<file path="config.mk">
export PLATFORM = ihp-sg13g2
export DESIGN_NAME = mc_control_fsm
export DESIGN_NICKNAME = d
export VERILOG_FILES = /design/src/rtl/mc_pkg.sv /design/src/rtl/mc_wait_timer.sv /design/src/rtl/mc_control_fsm.sv
export SDC_FILE = /design/constraint.sdc
export NUM_CORES = 1
export LEC_CHECK = 0
export ABC_CLOCK_PERIOD_IN_PS = 2450
export BUFFER_PORTS_ARGS = -buffer_cell sg13g2_buf_2
export CAP_MARGIN = 20
export CORE_MARGIN = 22
export CORE_UTILIZATION = 38
export CTS_CLUSTER_SIZE = 6
export DETAILED_ROUTE_END_ITERATION = 6
export HOLD_SLACK_MARGIN = 0.05
export PLACE_DENSITY = 0.61
export SLEW_MARGIN = 30
export SYNTH_ARGS = -nofsm -noshare
export SYNTH_HDL_FRONTEND = slang
export SYNTH_SLANG_ARGS = --single-unit
export TNS_END_PERCENT = 1
</file>
<file path="constraint.sdc">
create_clock -name clk -period 2.45 [get_ports clk]
set_input_delay 0.49 -clock clk [delete_from_list [all_inputs] [get_ports clk]]
set_output_delay 0.49 -clock clk [all_outputs]
set_load 0.02 [all_outputs]
</file>
<file path="src/rtl/mc_pkg.sv">
// mc_pkg: shared types and encodings for the
// multicycle control unit.
package mc_pkg;

  typedef enum logic [3:0] {
    S_FETCH    = 4'd0,
    S_DECODE   = 4'd1,
    S_MEM_ADDR = 4'd2,
    S_MEM_RD   = 4'd3,
    S_MEM_WB   = 4'd4,
    S_MEM_WR   = 4'd5,
    S_R_EXEC   = 4'd6,
    S_R_WB     = 4'd7,
    S_BRANCH   = 4'd8,
    S_JUMP     = 4'd9,
    S_I_EXEC   = 4'd10,
    S_I_WB     = 4'd11,
    S_FAULT    = 4'd15
  } state_t;

  localparam logic [5:0] OP_RTYPE = 6'b000000;
  localparam logic [5:0] OP_LW    = 6'b100011;
  localparam logic [5:0] OP_SW    = 6'b101011;
  localparam logic [5:0] OP_BEQ   = 6'b000100;
  localparam logic [5:0] OP_BNE   = 6'b000101;
  localparam logic [5:0] OP_J     = 6'b000010;
  localparam logic [5:0] OP_ADDI  = 6'b001000;

  localparam int unsigned SRCB_B     = 0;
  localparam int unsigned SRCB_FOUR  = 1;
  localparam int unsigned SRCB_SEXT  = 2;
  localparam int unsigned SRCB_SHIFT = 3;

  localparam logic [1:0] PCS_ALU    = 2'd0;
  localparam logic [1:0] PCS_ALUOUT = 2'd1;
  localparam logic [1:0] PCS_JUMP   = 2'd2;

  localparam logic [1:0] ALU_ADD   = 2'd0;
  localparam logic [1:0] ALU_SUB   = 2'd1;
  localparam logic [1:0] ALU_FUNCT = 2'd2;

  function automatic logic is_wait_state(
    input state_t s
  );
    return (s == S_FETCH) ||
           (s == S_MEM_RD) ||
           (s == S_MEM_WR);
  endfunction

endpackage

</file>
<file path="src/rtl/mc_wait_timer.sv">
// mc_wait_timer: counts memory wait cycles and
// flags a timeout on the last permitted one.
module mc_wait_timer #(
  parameter int MEM_TIMEOUT = 15
) (
  input  logic clk,
  input  logic reset,
  input  logic active,
  input  logic mem_ready,
  output logic timeout
);

  localparam int CW = $clog2(MEM_TIMEOUT + 1);

  logic [CW-1:0] cnt;

  assign timeout = active && !mem_ready &&
                   (cnt == CW'(MEM_TIMEOUT - 1));

  // count stalled cycles; restart whenever no access is pending
  always_ff @(posedge clk or negedge reset) begin
    if (!reset) begin
      cnt <= '0;
    end else if (!active || mem_ready || timeout) begin
      cnt <= '0;
    end else begin
      cnt <= cnt + 1'b1;
    end
  end

endmodule

</file>
<file path="src/rtl/mc_control_fsm.sv">
// mc_control_fsm: multicycle MIPS control unit with
// memory handshake, watchdog and illegal-opcode trap.
module mc_control_fsm
  import mc_pkg::*;
#(
  parameter int OPCODE_W    = 6,
  parameter int ALUSRCB_W   = 3,
  parameter int MEM_TIMEOUT = 15,
  parameter int HAS_BNE     = 1
) (
  input  logic                 clk,
  input  logic                 reset,
  input  logic [OPCODE_W-1:0]  opcode,
  input  logic                 zero,
  input  logic                 mem_ready,
  output logic                 PCWrite,
  output logic                 PCWriteCond,
  output logic                 PCWriteCondInv,
  output logic                 IorD,
  output logic                 MemRead,
  output logic                 MemWrite,
  output logic                 MemtoReg,
  output logic                 IRWrite,
  output logic                 ALUSrcA,
  output logic                 RegWrite,
  output logic                 RegDst,
  output logic [1:0]           PCSource,
  output logic [1:0]           ALUOp,
  output logic [ALUSRCB_W-1:0] ALUSrcB,
  output logic                 pc_en,
  output logic [3:0]           state,
  output logic                 fault
);

  localparam logic [OPCODE_W-1:0] OPC_R =
    OPCODE_W'(OP_RTYPE);
  localparam logic [OPCODE_W-1:0] OPC_LW =
    OPCODE_W'(OP_LW);
  localparam logic [OPCODE_W-1:0] OPC_SW =
    OPCODE_W'(OP_SW);
  localparam logic [OPCODE_W-1:0] OPC_BEQ =
    OPCODE_W'(OP_BEQ);
  localparam logic [OPCODE_W-1:0] OPC_BNE =
    OPCODE_W'(OP_BNE);
  localparam logic [OPCODE_W-1:0] OPC_J =
    OPCODE_W'(OP_J);
  localparam logic [OPCODE_W-1:0] OPC_ADDI =
    OPCODE_W'(OP_ADDI);

  state_t st;
  state_t nxt;
  logic   in_wait;
  logic   timeout;
  logic   is_r;
  logic   is_mem;
  logic   is_beq;
  logic   is_bne;
  logic   is_br;
  logic   is_j;
  logic   is_i;

  assign in_wait = is_wait_state(st);
  assign is_r    = (opcode == OPC_R);
  assign is_mem  = (opcode == OPC_LW) ||
                   (opcode == OPC_SW);
  assign is_beq  = (opcode == OPC_BEQ);
  assign is_bne  = (HAS_BNE != 0) &&
                   (opcode == OPC_BNE);
  assign is_br   = is_beq || is_bne;
  assign is_j    = (opcode == OPC_J);
  assign is_i    = (opcode == OPC_ADDI);

  mc_wait_timer #(
    .MEM_TIMEOUT(MEM_TIMEOUT)
  ) u_timer (
    .clk      (clk),
    .reset    (reset),
    .active   (in_wait),
    .mem_ready(mem_ready),
    .timeout  (timeout)
  );

  // next-state selection; mem_ready beats the watchdog
  always_comb begin
    nxt = st;
    unique case (st)
      S_FETCH: begin
        if (mem_ready)    nxt = S_DECODE;
        else if (timeout) nxt = S_FAULT;
      end
      S_DECODE: begin
        unique case (1'b1)
          is_r:    nxt = S_R_EXEC;
          is_mem:  nxt = S_MEM_ADDR;
          is_br:   nxt = S_BRANCH;
          is_j:    nxt = S_JUMP;
          is_i:    nxt = S_I_EXEC;
          default: nxt = S_FAULT;
        endcase
      end
      S_MEM_ADDR:
        nxt = (opcode == OPC_SW) ? S_MEM_WR
                                 : S_MEM_RD;
      S_MEM_RD: begin
        if (mem_ready)    nxt = S_MEM_WB;
        else if (timeout) nxt = S_FAULT;
      end
      S_MEM_WR: begin
        if (mem_ready)    nxt = S_FETCH;
        else if (timeout) nxt = S_FAULT;
      end
      S_MEM_WB: nxt = S_FETCH;
      S_R_EXEC: nxt = S_R_WB;
      S_R_WB:   nxt = S_FETCH;
      S_BRANCH: nxt = S_FETCH;
      S_JUMP:   nxt = S_FETCH;
      S_I_EXEC: nxt = S_I_WB;
      S_I_WB:   nxt = S_FETCH;
      S_FAULT:  nxt = S_FAULT;
      default:  nxt = S_FAULT;
    endcase
  end

  // state register and sticky fault flag
  always_ff @(posedge clk or negedge reset) begin
    if (!reset) begin
      st    <= S_FETCH;
      fault <= 1'b0;
    end else begin
      st    <= nxt;
      fault <= (nxt == S_FAULT);
    end
  end

  // strobe decode from the current state
  always_comb begin
    PCWrite        = 1'b0;
    PCWriteCond    = 1'b0;
    PCWriteCondInv = 1'b0;
    IorD           = 1'b0;
    MemRead        = 1'b0;
    MemWrite       = 1'b0;
    MemtoReg       = 1'b0;
    IRWrite        = 1'b0;
    ALUSrcA        = 1'b0;
    RegWrite       = 1'b0;
    RegDst         = 1'b0;
    PCSource       = PCS_ALU;
    ALUOp          = ALU_ADD;
    ALUSrcB        = ALUSRCB_W'(SRCB_B);
    unique case (st)
      S_FETCH: begin
        MemRead = 1'b1;
        ALUSrcB = ALUSRCB_W'(SRCB_FOUR);
        IRWrite = mem_ready && reset;
        PCWrite = mem_ready && reset;
      end
      S_DECODE:
        ALUSrcB = ALUSRCB_W'(SRCB_SHIFT);
      S_MEM_ADDR, S_I_EXEC: begin
        ALUSrcA = 1'b1;
        ALUSrcB = ALUSRCB_W'(SRCB_SEXT);
      end
      S_MEM_RD: begin
        MemRead = 1'b1;
        IorD    = 1'b1;
      end
      S_MEM_WB: begin
        RegWrite = 1'b1;
        MemtoReg = 1'b1;
      end
      S_MEM_WR: begin
        MemWrite = 1'b1;
        IorD     = 1'b1;
      end
      S_R_EXEC: begin
        ALUSrcA = 1'b1;
        ALUOp   = ALU_FUNCT;
      end
      S_R_WB: begin
        RegWrite = 1'b1;
        RegDst   = 1'b1;
      end
      S_BRANCH: begin
        ALUSrcA        = 1'b1;
        ALUOp          = ALU_SUB;
        PCSource       = PCS_ALUOUT;
        PCWriteCond    = is_beq;
        PCWriteCondInv = is_bne;
      end
      S_JUMP: begin
        PCWrite  = 1'b1;
        PCSource = PCS_JUMP;
      end
      S_I_WB:
        RegWrite = 1'b1;
      default: ;
    endcase
  end

  assign pc_en = PCWrite ||
                 (PCWriteCond && zero) ||
                 (PCWriteCondInv && !zero);

  assign state = st;

endmodule

</file>
# Yosys cells after proc, flatten, opt, wreduce, memory -nomap -nowiden
# Cells that the tools add are included.
# Widths: inputs -> output; s select.
[totals] reg_bits=9 latchBits=0 ramBits=0 rom_bits=0 out_inout_bits=24 elab_cells=69 memories=0
[op_classes] addsub=1 multipliers=0 n_div=0 n_lt_le_gt_ge=0 n_eq_ne=19 shift=0 muxes=22 bitwise_logic=0 reduce_logical=24
[op_table] cell="$pmux 4 s8" count=1
[op_table] cell="$eq 4x4->1 const B" count=6
[op_table] cell="$mux 4" count=5
[op_table] cell="$pmux 4 s5" count=1
[op_table] cell="$eq 4x3->1 const B" count=4
[op_table] cell="$eq 6x3->1 const B" count=2
[op_table] cell="$eq 6x6->1 const B" count=2
[op_table] cell="$mux 1" count=10
[op_table] cell="$eq 4x2->1 const B" count=2
[op_table] cell="$logic_or 1x1->1" count=8
[op_table] cell="$pmux 2 s2" count=2
[op_table] cell="$eq 6x2->1 const B" count=1
[op_table] cell="$eq 6x4->1 const B" count=1
[op_table] cell="$logic_not 6->1" count=1
[op_table] cell="$pmux 2 s3" count=1
[op_table] cell="$reduce_or 2->1" count=3
[op_table] cell="$logic_and 1x1->1" count=5
[op_table] cell="$reduce_or 5->1" count=1
[op_table] cell="$add 4x1->4 const B" count=1
[op_table] cell="$eq 4x1->1 const B" count=1
[op_table] cell="$logic_not 4->1" count=1
[op_table] cell="$reduce_or 4->1" count=1
[op_table] cell="$logic_not 1->1" count=3
[op_table] cell="$mux 3" count=1
[op_table] cell="2 further kinds" count=2

# Depth between registers and ports, before layout
# Gate-level depths: netlist (run 1).
[depth] word_depth=9 depth_mapped=6 depth_no_buf=5

# Hierarchy
# A second synthesis (run 1) with hierarchy kept.
[unflattened] hier_cells=126 area_unflattened_um2=1582.0
[modules_own_cells] mod="mc_control_fsm" n_inst=1 cells_each=105 area_each_um2=1224.6 seq_area_each_um2=244.9
[modules_own_cells] mod="mc_wait_timer" n_inst=1 cells_each=21 area_each_um2=357.4 seq_area_each_um2=196.0

# Least setup slack after synthesis (run 1)
# No wires, ideal clock.
[synth_path] kind="in2out" from="input opcode[3]" to="output pc_en" t_arrival_ns=1.034 required_time_ns=1.960 setup_slack_ns=0.926 path_stages=4 cell_sequence="nand2b_1 nor4_2 nand2_1 o21ai_1"
[synth_via] elab_chain_len=5 word_cells_on_any_way=8 cone_classes="eq/ne (2); mux (2); reduce/logical (4)"
[synth_lines] element="from (decl)" line="mc_control_fsm.sv:13" rtl="input logic [OPCODE_W-1:0] opcode,"
[synth_lines] element="$eq 6x3->1" line="mc_control_fsm.sv:66" rtl="assign is_beq = (opcode == OPC_BEQ);"
[synth_lines] element="$mux 1" line="mc_control_fsm.sv:151" rtl="unique case (st)"
[synth_lines] element="$logic_and 1x1->1" line="mc_control_fsm.sv:202" rtl="(PCWriteCond && zero) ||"
[synth_lines] element="$logic_or 1x1->1" line="mc_control_fsm.sv:201" rtl="assign pc_en = PCWrite ||"
[synth_lines] element="$logic_or 1x1->1 (*)" line="mc_control_fsm.sv:202"
[synth_lines] element="to (decl)" line="mc_control_fsm.sv:30" rtl="output logic pc_en,"
# Every way passes the cells marked *; elsewhere a longest branch is shown, timed or not.

# Worst setup path in the final report (run 1)
# Ends and elaborated chain as after synthesis.

==> impl_metrics.json, run 1 <==
{
  "status": "finished, final reports clean",
  "seq_power_share_pct": 32.9,
  "wirelength_mm": 3.675,
  "syn2layout_area_growth_pct": 16.08,
  "grt_max_degree": 9,
  "syn-num-nets": 137,
  "clockBufferDepth": 2,
  "start_util_pct": 40.90,
  "diodes": 0,
  "synth_warnings": 1,
  "io_pins": 34,
  "viasPerCell": 5.744,
  "die_y_um": 108.7,
  "reg2regPathDepth": 7,
  "reg2reg_from": "state[0]$_DFF_PN0_",
  "power_uw": 922.1,
  "power.share.clock_pct": 6.5,
  "clock_latency_ps": 160,
  "netlist_area_mm2": 0.001591,
  "finalHoldViolations": 0,
  "cts_tree": "built",
  "htreeDepth": 1,
  "finalCritPeriodShare_pct": 69.97,
  "cp-startpoint": "opcode[3]",
  "clkTransAtPathRegs_ps": 60,
  "nWellTaps": 0,
  "ant_nets": 0,
  "combinationalPowerShare_pct": 60.6,
  "swShare_pct": 44.29,
  "gp_congestion": 0.5316,
  "grt_pass1_vias": 967,
  "max_freq_mhz": 583.4,
  "dp_slack_ps": 750.8,
  "setup_violations": 0,
  "tightest_slew_ps": 233.4,
  "die_w_um": 108.7,
  "cts.sinks": 9,
  "fin_crit_ps": 1714,
  "r2r_slack_ps": 1200,
  "drv_cap": 0,
  "placementRows": 16,
  "hold_path_class": "reg2reg",
  "clockRootBuffer": "buf_2",
  "clock_skew_ps": 4.706,
  "drt_iter0_drc": 93,
  "dieArea_mm2": 0.01182,
  "synth.distinct_cells": 30,
  "path_class": "in2out",
  "ys_seq_area_share_pct": 27.71,
  "antenna_found_initial": 0,
  "power_density_mw_per_mm2": 499.2,
  "drc_errors": 0,
  "synth_ff_type": "dfrbpq_1",
  "nNetsFinal": 175,
  "p_sw_uw": 408.4,
  "fin_ws_ps": 735.8,
  "endpoint_kind": "output pin",
  "final_common_cell": "buf_2",
  "arrival_ps": 1220,
  "hold_buffers": 0,
  "dp_hpwl_mm": 3.011,
  "worst_r2r_endpoint": "fault$_DFF_PN0_",
  "vias": 942,
  "setup_tns_ps": 0,
  "n_fill_cell": 261,
  "slew_violations": 0,
  "slew_headroom_pct": 90.69,
  "cts_inserted_buffers": 3,
  "grt_overflow_total": 0,
  "start_kind": "primary input",
  "avgSynthCellArea_um2": 12.53,
  "first_pass_iters": 4,
  "coreArea_mm2": 0.003890,
  "crit_fanout": 5,
  "leakage_uw": 0.1311,
  "vdd_drop_max_uv": 3071,
  "grt_pass1_wl_mm": 5.860,
  "fin_util_pct": 47.48,
  "wire_per_inst_um": 22.41,
  "endpoint": "pc_en",
  "finalNonFillerCells": 164,
  "grt_usage_pct": 4.273,
  "drive_gt1_share_pct": 23.78,
  "drv_fanout": 0,
  "port_buffers": 32,
  "ys_ff_latch": 9,
  "postCtsSetupRepairBufs": 0,
  "cts_resized": 0,
  "placed_cells": 160,
  "p_int_uw": 513.6,
  "rsz0062_at_grt": "no",
  "synthesis.instances": 127,
  "final_cell_mix": "buf_2 (35), nor2_1 (21), nand2_1 (17)",
  "crit_required_ps": 1960
}
## how the worst min path moves through the flow
stage | startpoint | to | cells past startpoint
2_1_floorplan | u_timer.cnt[0]$_DFF_PN0_ | u_timer.cnt[0]$_DFF_PN0_ | 1
3_3_place_gp | u_timer.cnt[0]$_DFF_PN0_ | u_timer.cnt[0]$_DFF_PN0_ | 1
3_5_place_dp | u_timer.cnt[0]$_DFF_PN0_ | u_timer.cnt[0]$_DFF_PN0_ | 1
4_1_cts | u_timer.cnt[0]$_DFF_PN0_ | u_timer.cnt[0]$_DFF_PN0_ | 1
5_1_grt | u_timer.cnt[0]$_DFF_PN0_ | u_timer.cnt[0]$_DFF_PN0_ | 1
6_report | u_timer.cnt[0]$_DFF_PN0_ | u_timer.cnt[0]$_DFF_PN0_ | 1
## power by group through the flow
stage / logic [µW] / registers [µW] / clock network [µW]
6_report: 559 / 303 / 60.3
5_1_grt: 623 / 308 / 67.6
4_1_cts: 562 / 304 / 61.7
3_5_place_dp: 558 / 308 / 0
3_3_place_gp: 559 / 309 / 0
2_1_floorplan: 422 / 318 / 0
## synth_stat cells (all sizes together), types with 2 or more instances
master | instances | share of area [%]
and3 | 3 | 2.4
xor2 | 2 | 1.8
inv | 6 | 2.1
nor4 | 4 | 4.1
nor3 | 7 | 4.4
a22oi | 4 | 2.7
a21oi | 5 | 2.9
nand3 | 3 | 1.7
o21ai | 11 | 6.3
nand4 | 3 | 2.1
buf | 9 | 8.8
nand2 | 17 | 7.8
nand2b | 4 | 2.3
or2 | 2 | 1.3
xnor2 | 3 | 2.7
nor2 | 21 | 9.6
nor2b | 5 | 2.9
and4 | 2 | 1.8
dfrbpq | 9 | 28
and2 | 2 | 1.1
or3 | 2 | 1.6
## state kept, by name (all words and copies together), names as in the netlist
register,count
state,4
fault,1
u_timer.cnt,4
## routing by layer
| metal | track usage, % | vias up | wire length (µm) | share of wire, % |
|---|---|---|---|---|
| Metal4 | 0.2397 | 0 | 66 | 1.8 |
| Metal5 | 0 | - | 0 | 0 |
| Metal3 | 6.625 | 13 | 1577 | 43 |
| Metal1 | - | 507 | - | - |
| Metal2 | 10.79 | 422 | 2031 | 55 |
## per-stage QoR
stage,hold WS [ps],cell area (µm²)
floorplan,279.3,1591
global placement,303.5,1814
detailed placement,305.0,1814
CTS,321.7,1847
global route,339.3,1847
finish,320.1,1847
## cell type report
type	instances	area, µm²	share of cell area, %
Clock inverter	1	5.443	0.2947
Sequential cell	9	440.9	23.87
Inverter	6	32.66	1.768
Tie cell	1	7.258	0.3929
Clock buffer	3	27.22	1.473
Multi-Input combinational cell	102	970.7	52.55
Timing Repair Buffer	42	362.9	19.65
## kinds of logic (layout without fill, tap and decap cells)
| kind of cell | count (synthesis) | after routing | share of synthesized area, % |
|---|---|---|---|
| AND/OR/NAND/NOR | 76 | 76 | 43.79 |
| AO/OA/AOI/OAI | 21 | 21 | 12.65 |
| buffers and inverters | 15 | 52 | 10.83 |
| flip-flops | 9 | 9 | 27.71 |
| XOR/XNOR | 5 | 5 | 4.561 |
| other | 1 | 1 | 0.4561 |
## critical path, stage by stage
cell	delay, ps
buf_2	80
nand2b_1	110
nor4_2	200
nand2_1	120
o21ai_1	110
buf_2	120
Note: power is estimated with default switching activity, not from simulation.
==> run 2: changes to the inputs <==
--- a/config.mk
+++ b/config.mk
@@ -5,7 +5,7 @@
 export SDC_FILE = /design/constraint.sdc
 export NUM_CORES = 1
 export LEC_CHECK = 0
-export ABC_CLOCK_PERIOD_IN_PS = 2450
+export ABC_CLOCK_PERIOD_IN_PS = 1400
 export BUFFER_PORTS_ARGS = -buffer_cell sg13g2_buf_2
 export CAP_MARGIN = 20
 export CORE_MARGIN = 22
@@ -13,7 +13,7 @@
 export CTS_CLUSTER_SIZE = 6
 export DETAILED_ROUTE_END_ITERATION = 6
 export HOLD_SLACK_MARGIN = 0.05
-export PLACE_DENSITY = 0.61
+export PLACE_DENSITY = 0.63
 export SLEW_MARGIN = 30
 export SYNTH_ARGS = -nofsm -noshare
 export SYNTH_HDL_FRONTEND = slang
==> constraint.sdc (replaced) <==
create_clock -name clk -period 1.4 [get_ports clk]
set_input_delay 0.28 -clock clk [delete_from_list [all_inputs] [get_ports clk]]
set_output_delay 0.28 -clock clk [all_outputs]
set_load 0.02 [all_outputs]
==> impl_metrics.json, run 2 (synthesis gave the netlist of run 1 again) <==
{
  "status": "finished, final reports clean",
  "max_freq_mhz": 772.5,
  "crit_fanout": 8,
  "placed_cells": 163,
  "dieArea_mm2": 0.01182,
  "cts_tree": "built",
  "path_class": "reg2out",
  "cts_inserted_buffers": 3,
  "final_common_cell": "buf_2",
  "clockBufferDepth": 2,
  "power.share.clock_pct": 5.9,
  "grt_max_degree": 9,
  "syn2layout_area_growth_pct": 21.21,
  "start_kind": "flip-flop",
  "swShare_pct": 43.47,
  "placementRows": 16,
  "setup_tns_ps": 0,
  "io_pins": 34,
  "wl_metal3_mm": 1.573,
  "clock_skew_ps": 3.002,
  "grt_overflow_total": 0,
  "finalCritPeriodShare_pct": 92.47,
  "vias": 965,
  "first_pass_iters": 4,
  "p_sw_uw": 723.8,
  "power_uw": 1665,
  "p_int_uw": 940.9,
  "fin_ws_ps": 105.5,
  "crit_required_ps": 1120,
  "dp_hpwl_mm": 3.108,
  "drv_cap": 0,
  "finalHoldViolations": 0,
  "ant_nets": 0,
  "die_w_um": 108.7,
  "r2r_slack_ps": 310,
  "seq_power_share_pct": 32.6,
  "drt_iter0_drc": 92,
  "clkTransAtPathRegs_ps": 50,
  "leakage_uw": 0.1267,
  "die_y_um": 108.7,
  "port_buffers": 32,
  "grt_pass1_vias": 958,
  "tightest_slew_ps": 236.9,
  "metal2_length_mm": 2.067,
  "drive_gt1_share_pct": 28.07,
  "drc_errors": 0,
  "fin_crit_ps": 1295,
  "viasPerCell": 5.643,
  "htreeDepth": 1,
  "finalNonFillerCells": 171,
  "gp_congestion": 0.5391,
  "arrival_ps": 1010,
  "slew_headroom_pct": 90.55,
  "drv_fanout": 0,
  "coreArea_mm2": 0.003890,
  "clock_latency_ps": 160,
  "antenna_found_initial": 0,
  "setup_violations": 0,
  "wl_metal4_um": 94,
  "hold_path_class": "reg2reg",
  "grt_pass1_wl_mm": 6.012,
  "cts.sinks": 9,
  "nNetsFinal": 182,
  "power_density_mw_per_mm2": 863.2,
  "diodes": 0,
  "slew_violations": 0,
  "wire_per_inst_um": 21.84,
  "final_cell_mix": "buf_2 (37), nor2_1 (21), nand2_1 (15), buf_1 (15), o21ai_1 (11)",
  "wirelength_mm": 3.735,
  "endpoint_kind": "output pin",
  "vdd_drop_max_uv": 11970,
  "nWellTaps": 0,
  "clockRootBuffer": "buf_2",
  "hold_buffers": 0,
  "dp_slack_ps": 133.9,
  "grt_usage_pct": 4.496,
  "start_util_pct": 40.90,
  "combinationalPowerShare_pct": 61.5
}
-- run 2: worst paths after layout --
check | from | depth (start not counted) | endpoint
max | state[2]$_DFF_PN0_ | 6 | ALUSrcA
min in group asynchronous | reset | 1 | state[3]$_DFF_PN0_
max in group asynchronous | reset | 2 | u_timer.cnt[0]$_DFF_PN0_
min reg2reg | u_timer.cnt[0]$_DFF_PN0_ | 1 | u_timer.cnt[0]$_DFF_PN0_
min | u_timer.cnt[0]$_DFF_PN0_ | 1 | u_timer.cnt[0]$_DFF_PN0_
max reg2reg | state[1]$_DFF_PN0_ | 6 | fault$_DFF_PN0_
-- run 2: final cells by class --
class	instances	area (µm²)
clock buffers	3	27.22
clock inverters	1	5.443
fillers	260	1961
inverters	6	32.66
multi-input cells	102	994.3
flip-flops and latches	9	444.5
tie cells	1	7.258
repair buffers	49	417.3
-- run 2: power groups by stage --
stage                     registers (µW)  logic (µW)  clock network (µW)
final                                543        1020                98.6
after global routing                 556        1140                 113
after CTS                            538        1010                 103
after detailed placement             543        1000                   0
after global placement               543         991                   0
after floorplan                      557         739                   0
-- run 2: metal layers --
metal | global-route usage [%] | part of all wire [%] | up-vias
Metal5 | 0 | 0 | -
Metal4 | 0 | 2.5 | 0
Metal3 | 6.685 | 42 | 27
Metal2 | 11.99 | 55 | 415
Metal1 | - | - | 523
-- run 2: stage by stage --
stage | instance area (µm²) | hold WS, ps | utilization, %
after floorplan | 1591 | 279.3 | -
after global placement | 1838 | 301.7 | 47.25
after CTS | 1878 | 318.7 | 48.27
final | 1929 | 317.0 | 49.58
after detailed placement | 1838 | 302.1 | 47.25
after global routing | 1929 | 336.9 | 49.58
-- run 2: worst max-delay path: stages, from the launching register on --
cell and delay (ps):
dfrbpq_2 240, buf_1 150, buf_1 170, nand2_1 100
o21ai_1 50, nor2_1 50, buf_2 100
-- run 2: repair_timing --
action / CTS / global route
pin swaps: 0 / 1
endpoints found under the setup margin: 1 / 7
setup buffers: 0 / 4
gates resized for setup: 1 / 7
==> run 3: changes to the inputs <==
--- a/config.mk
+++ b/config.mk
@@ -5,13 +5,14 @@
 export SDC_FILE = /design/constraint.sdc
 export NUM_CORES = 1
 export LEC_CHECK = 0
+export ABC_AREA = 1
 export ABC_CLOCK_PERIOD_IN_PS = 1400
 export BUFFER_PORTS_ARGS = -buffer_cell sg13g2_buf_2
 export CAP_MARGIN = 20
-export CORE_MARGIN = 22
-export CORE_UTILIZATION = 38
+export CORE_AREA = 18 18 81 84
 export CTS_CLUSTER_SIZE = 6
 export DETAILED_ROUTE_END_ITERATION = 6
+export DIE_AREA = 0 0 99 102
 export HOLD_SLACK_MARGIN = 0.05
 export PLACE_DENSITY = 0.63
 export SLEW_MARGIN = 30
==> impl_metrics.json, run 3 <==
{
  "status": "finished, final reports clean",
  "grt_pass1_wl_mm": 5.169,
  "netlist_area_mm2": 0.001452,
  "final_common_cell": "buf_2",
  "nNetsFinal": 183,
  "yosysTopAreaCell": "dfrbpq_1",
  "cts_inserted_buffers": 3,
  "nWellTaps": 0,
  "cts.sinks": 9,
  "dieArea_mm2": 0.01010,
  "drive_gt1_share_pct": 29.65,
  "start_util_pct": 36.20,
  "crit_fanout": 8,
  "vias": 866,
  "critPathSlowestCell": "dfrbpq_2",
  "htreeDepth": 1,
  "r2r_slack_ps": 230,
  "max_freq_mhz": 792.1,
  "hold_depth": 1,
  "critPathMostFrequentCell": "nor2_1",
  "drv_fanout": 0,
  "hold_buffers": 0,
  "slew_violations": 0,
  "wl_metal3_mm": 1.256,
  "vdd_drop_max_uv": 2283,
  "grt_overflow_total": 0,
  "clock_skew_ps": 4.183,
  "rsz0062_at_grt": "no",
  "synthesis.instances": 137,
  "hold_path_class": "reg2reg",
  "finalCritPeriodShare_pct": 90.17,
  "synthMostInstantiatedCell": "nand2_1",
  "leakage_uw": 0.1447,
  "drc_errors": 0,
  "syn-num-nets": 147,
  "avgSynthCellArea_um2": 10.60,
  "seq_area_um2": 446.3,
  "dp_hpwl_mm": 2.777,
  "fin_crit_ps": 1262,
  "path_class": "reg2out",
  "arrival_ps": 980,
  "first_pass_iters": 4,
  "hold-worst-slack_ps": 301.4,
  "grt_max_degree": 9,
  "cpPeakStageDelay_ps": 240,
  "coreArea_mm2": 0.004010,
  "wirelength_mm": 3.166,
  "setup_tns_ps": 0,
  "port_buffers": 32,
  "ant_nets": 0,
  "diodes": 0,
  "synth_ff_type": "dfrbpq_1",
  "wire_per_inst_um": 18.41,
  "clockRootBuffer": "buf_2",
  "yosysTopAreaCellShare_pct": 30.37,
  "die_y_um": 102,
  "crit_required_ps": 1120,
  "ys_ff_latch": 9,
  "slew_headroom_pct": 91.44,
  "io_pins": 34,
  "synth_common_cells": "nand2_1 (33), inv_1 (26), nor2_1 (19), nand3_1 (11), dfrbpq_1 (9)",
  "tightest_slew_ps": 214.7,
  "start_kind": "flip-flop",
  "wl_metal4_um": 8,
  "grt_usage_pct": 4.558,
  "n_fill_cell": 269,
  "clockBufferDepth": 2,
  "drt_iter0_drc": 44,
  "synth_top_cells_by_area": "dfrbpq_1 (30%), nand2_1 (17%), inv_1 (9.8%)",
  "die_w_um": 99,
  "clkTransAtPathRegs_ps": 50,
  "finalHoldViolations": 0,
  "synth.distinct_cells": 22,
  "syn2layout_area_growth_pct": 22.63,
  "ys_seq_area_share_pct": 30.38,
  "reg2regPathDepth": 9,
  "placementRows": 17,
  "worst_r2r_endpoint": "state[0]$_DFF_PN0_",
  "crit_chain": "nor2_2 -> nand2_2 -> nor2_1 -> and2_1 -> nor2_1 -> nand3_1 -> buf_2",
  "cpLargestDelayFamily": "simple AND/OR/NAND/NOR gates",
  "reg2reg_from": "state[2]$_DFF_PN0_",
  "synth_warnings": 1,
  "final_cell_mix": "buf_2 (35), nand2_1 (32), inv_1 (27)",
  "multi_input_area_um2": 847.3,
  "antenna_found_initial": 0,
  "top_layer": "Metal4",
  "endpoint_kind": "output pin",
  "clock_latency_ps": 160,
  "hp-start": "u_timer.cnt[0]$_DFF_PN0_",
  "viasPerCell": 5.035,
  "cts_tree": "built",
  "power_density_mw_per_mm2": 252.7,
  "metal2_length_mm": 1.901,
  "grt_pass1_vias": 868,
  "setup_violations": 0,
  "gp_congestion": 0.4713,
  "crit_buf_inv": 1,
  "min_to": "u_timer.cnt[0]$_DFF_PN0_",
  "drv_cap": 0
}
## run 3: cell types whose count changed in the layout (fill, tap and decap cells not counted), sizes merged, moves of 7 or more
cell   previous run  this run
buf              52        36
nand2            17        36
inv               7        28
nand3             3        11
o21ai            11         4
## run 3: how the worst max path moves through the flow
stage / startpoint / end / slack [ps] / depth (start not counted)
final: state[2]$_DFF_PN0_ / pc_en / 140 / 7
after global routing: state[3]$_DFF_PN0_ / pc_en / 30 / 6
after floorplan: state[3]$_DFF_PN0_ / pc_en / 80 / 5
after detailed placement: opcode[4] / state[2]$_DFF_PN0_ / 120 / 11
after global placement: opcode[3] / pc_en / 160 / 7
after CTS: state[3]$_DFF_PN0_ / pc_en / 30 / 6
## run 3: repair_timing
item	4_1_cts	5_1_grt
gates resized for setup	1	4
setup endpoints to repair	1	4
setup buffers	0	0
## run 3: kinds of logic after synthesis
group                     synth area share, %
AOI/OAI and AO/OA                       4.125
DFF                                     30.38
buffers and inverters                   11.25
xor gates and xnor gates                1.000
other                                  0.5000
and+or+nand+nor                         52.75
## run 3: layout make-up
| class | count | area share, % |
|---|---|---|
| clock inverter | 1 | 0.3058 |
| multi-input combinational | 98 | 47.60 |
| sequential | 9 | 25.08 |
| clock buffer | 3 | 1.529 |
| timing repair buffer | 33 | 16.72 |
| tie | 1 | 0.4077 |
| inverter | 27 | 8.359 |
## run 3: layer usage
| metal | vias up | global-route usage, % |
|---|---|---|
| Metal5 | - | 0 |
| Metal4 | 0 | 0 |
| Metal3 | 4 | 6.652 |
| Metal2 | 368 | 12.13 |
| Metal1 | 494 | - |
## run 3: metrics by stage
stage                     util, %  total power (µW)  worst slack (ps)  std cells  cell area [µm²]
after floorplan                 -             340.7             77.80        137             1452
after global placement      43.26             356.0             159.7        168             1735
after detailed placement    43.26             356.6             121.7        168             1735
after CTS                   44.16             451.4             31.34        172             1771
after global routing        44.39             466.2             26.10        172             1780
final                       44.39             449.8             137.6        172             1780
## run 3: report_power, final
group | internal [µW] | switching, µW | total (µW)
Combinational | 10.7 | 16.6 | 27.3
Clock | 44.6 | 52.0 | 96.7
Sequential | 326 | 0 | 326
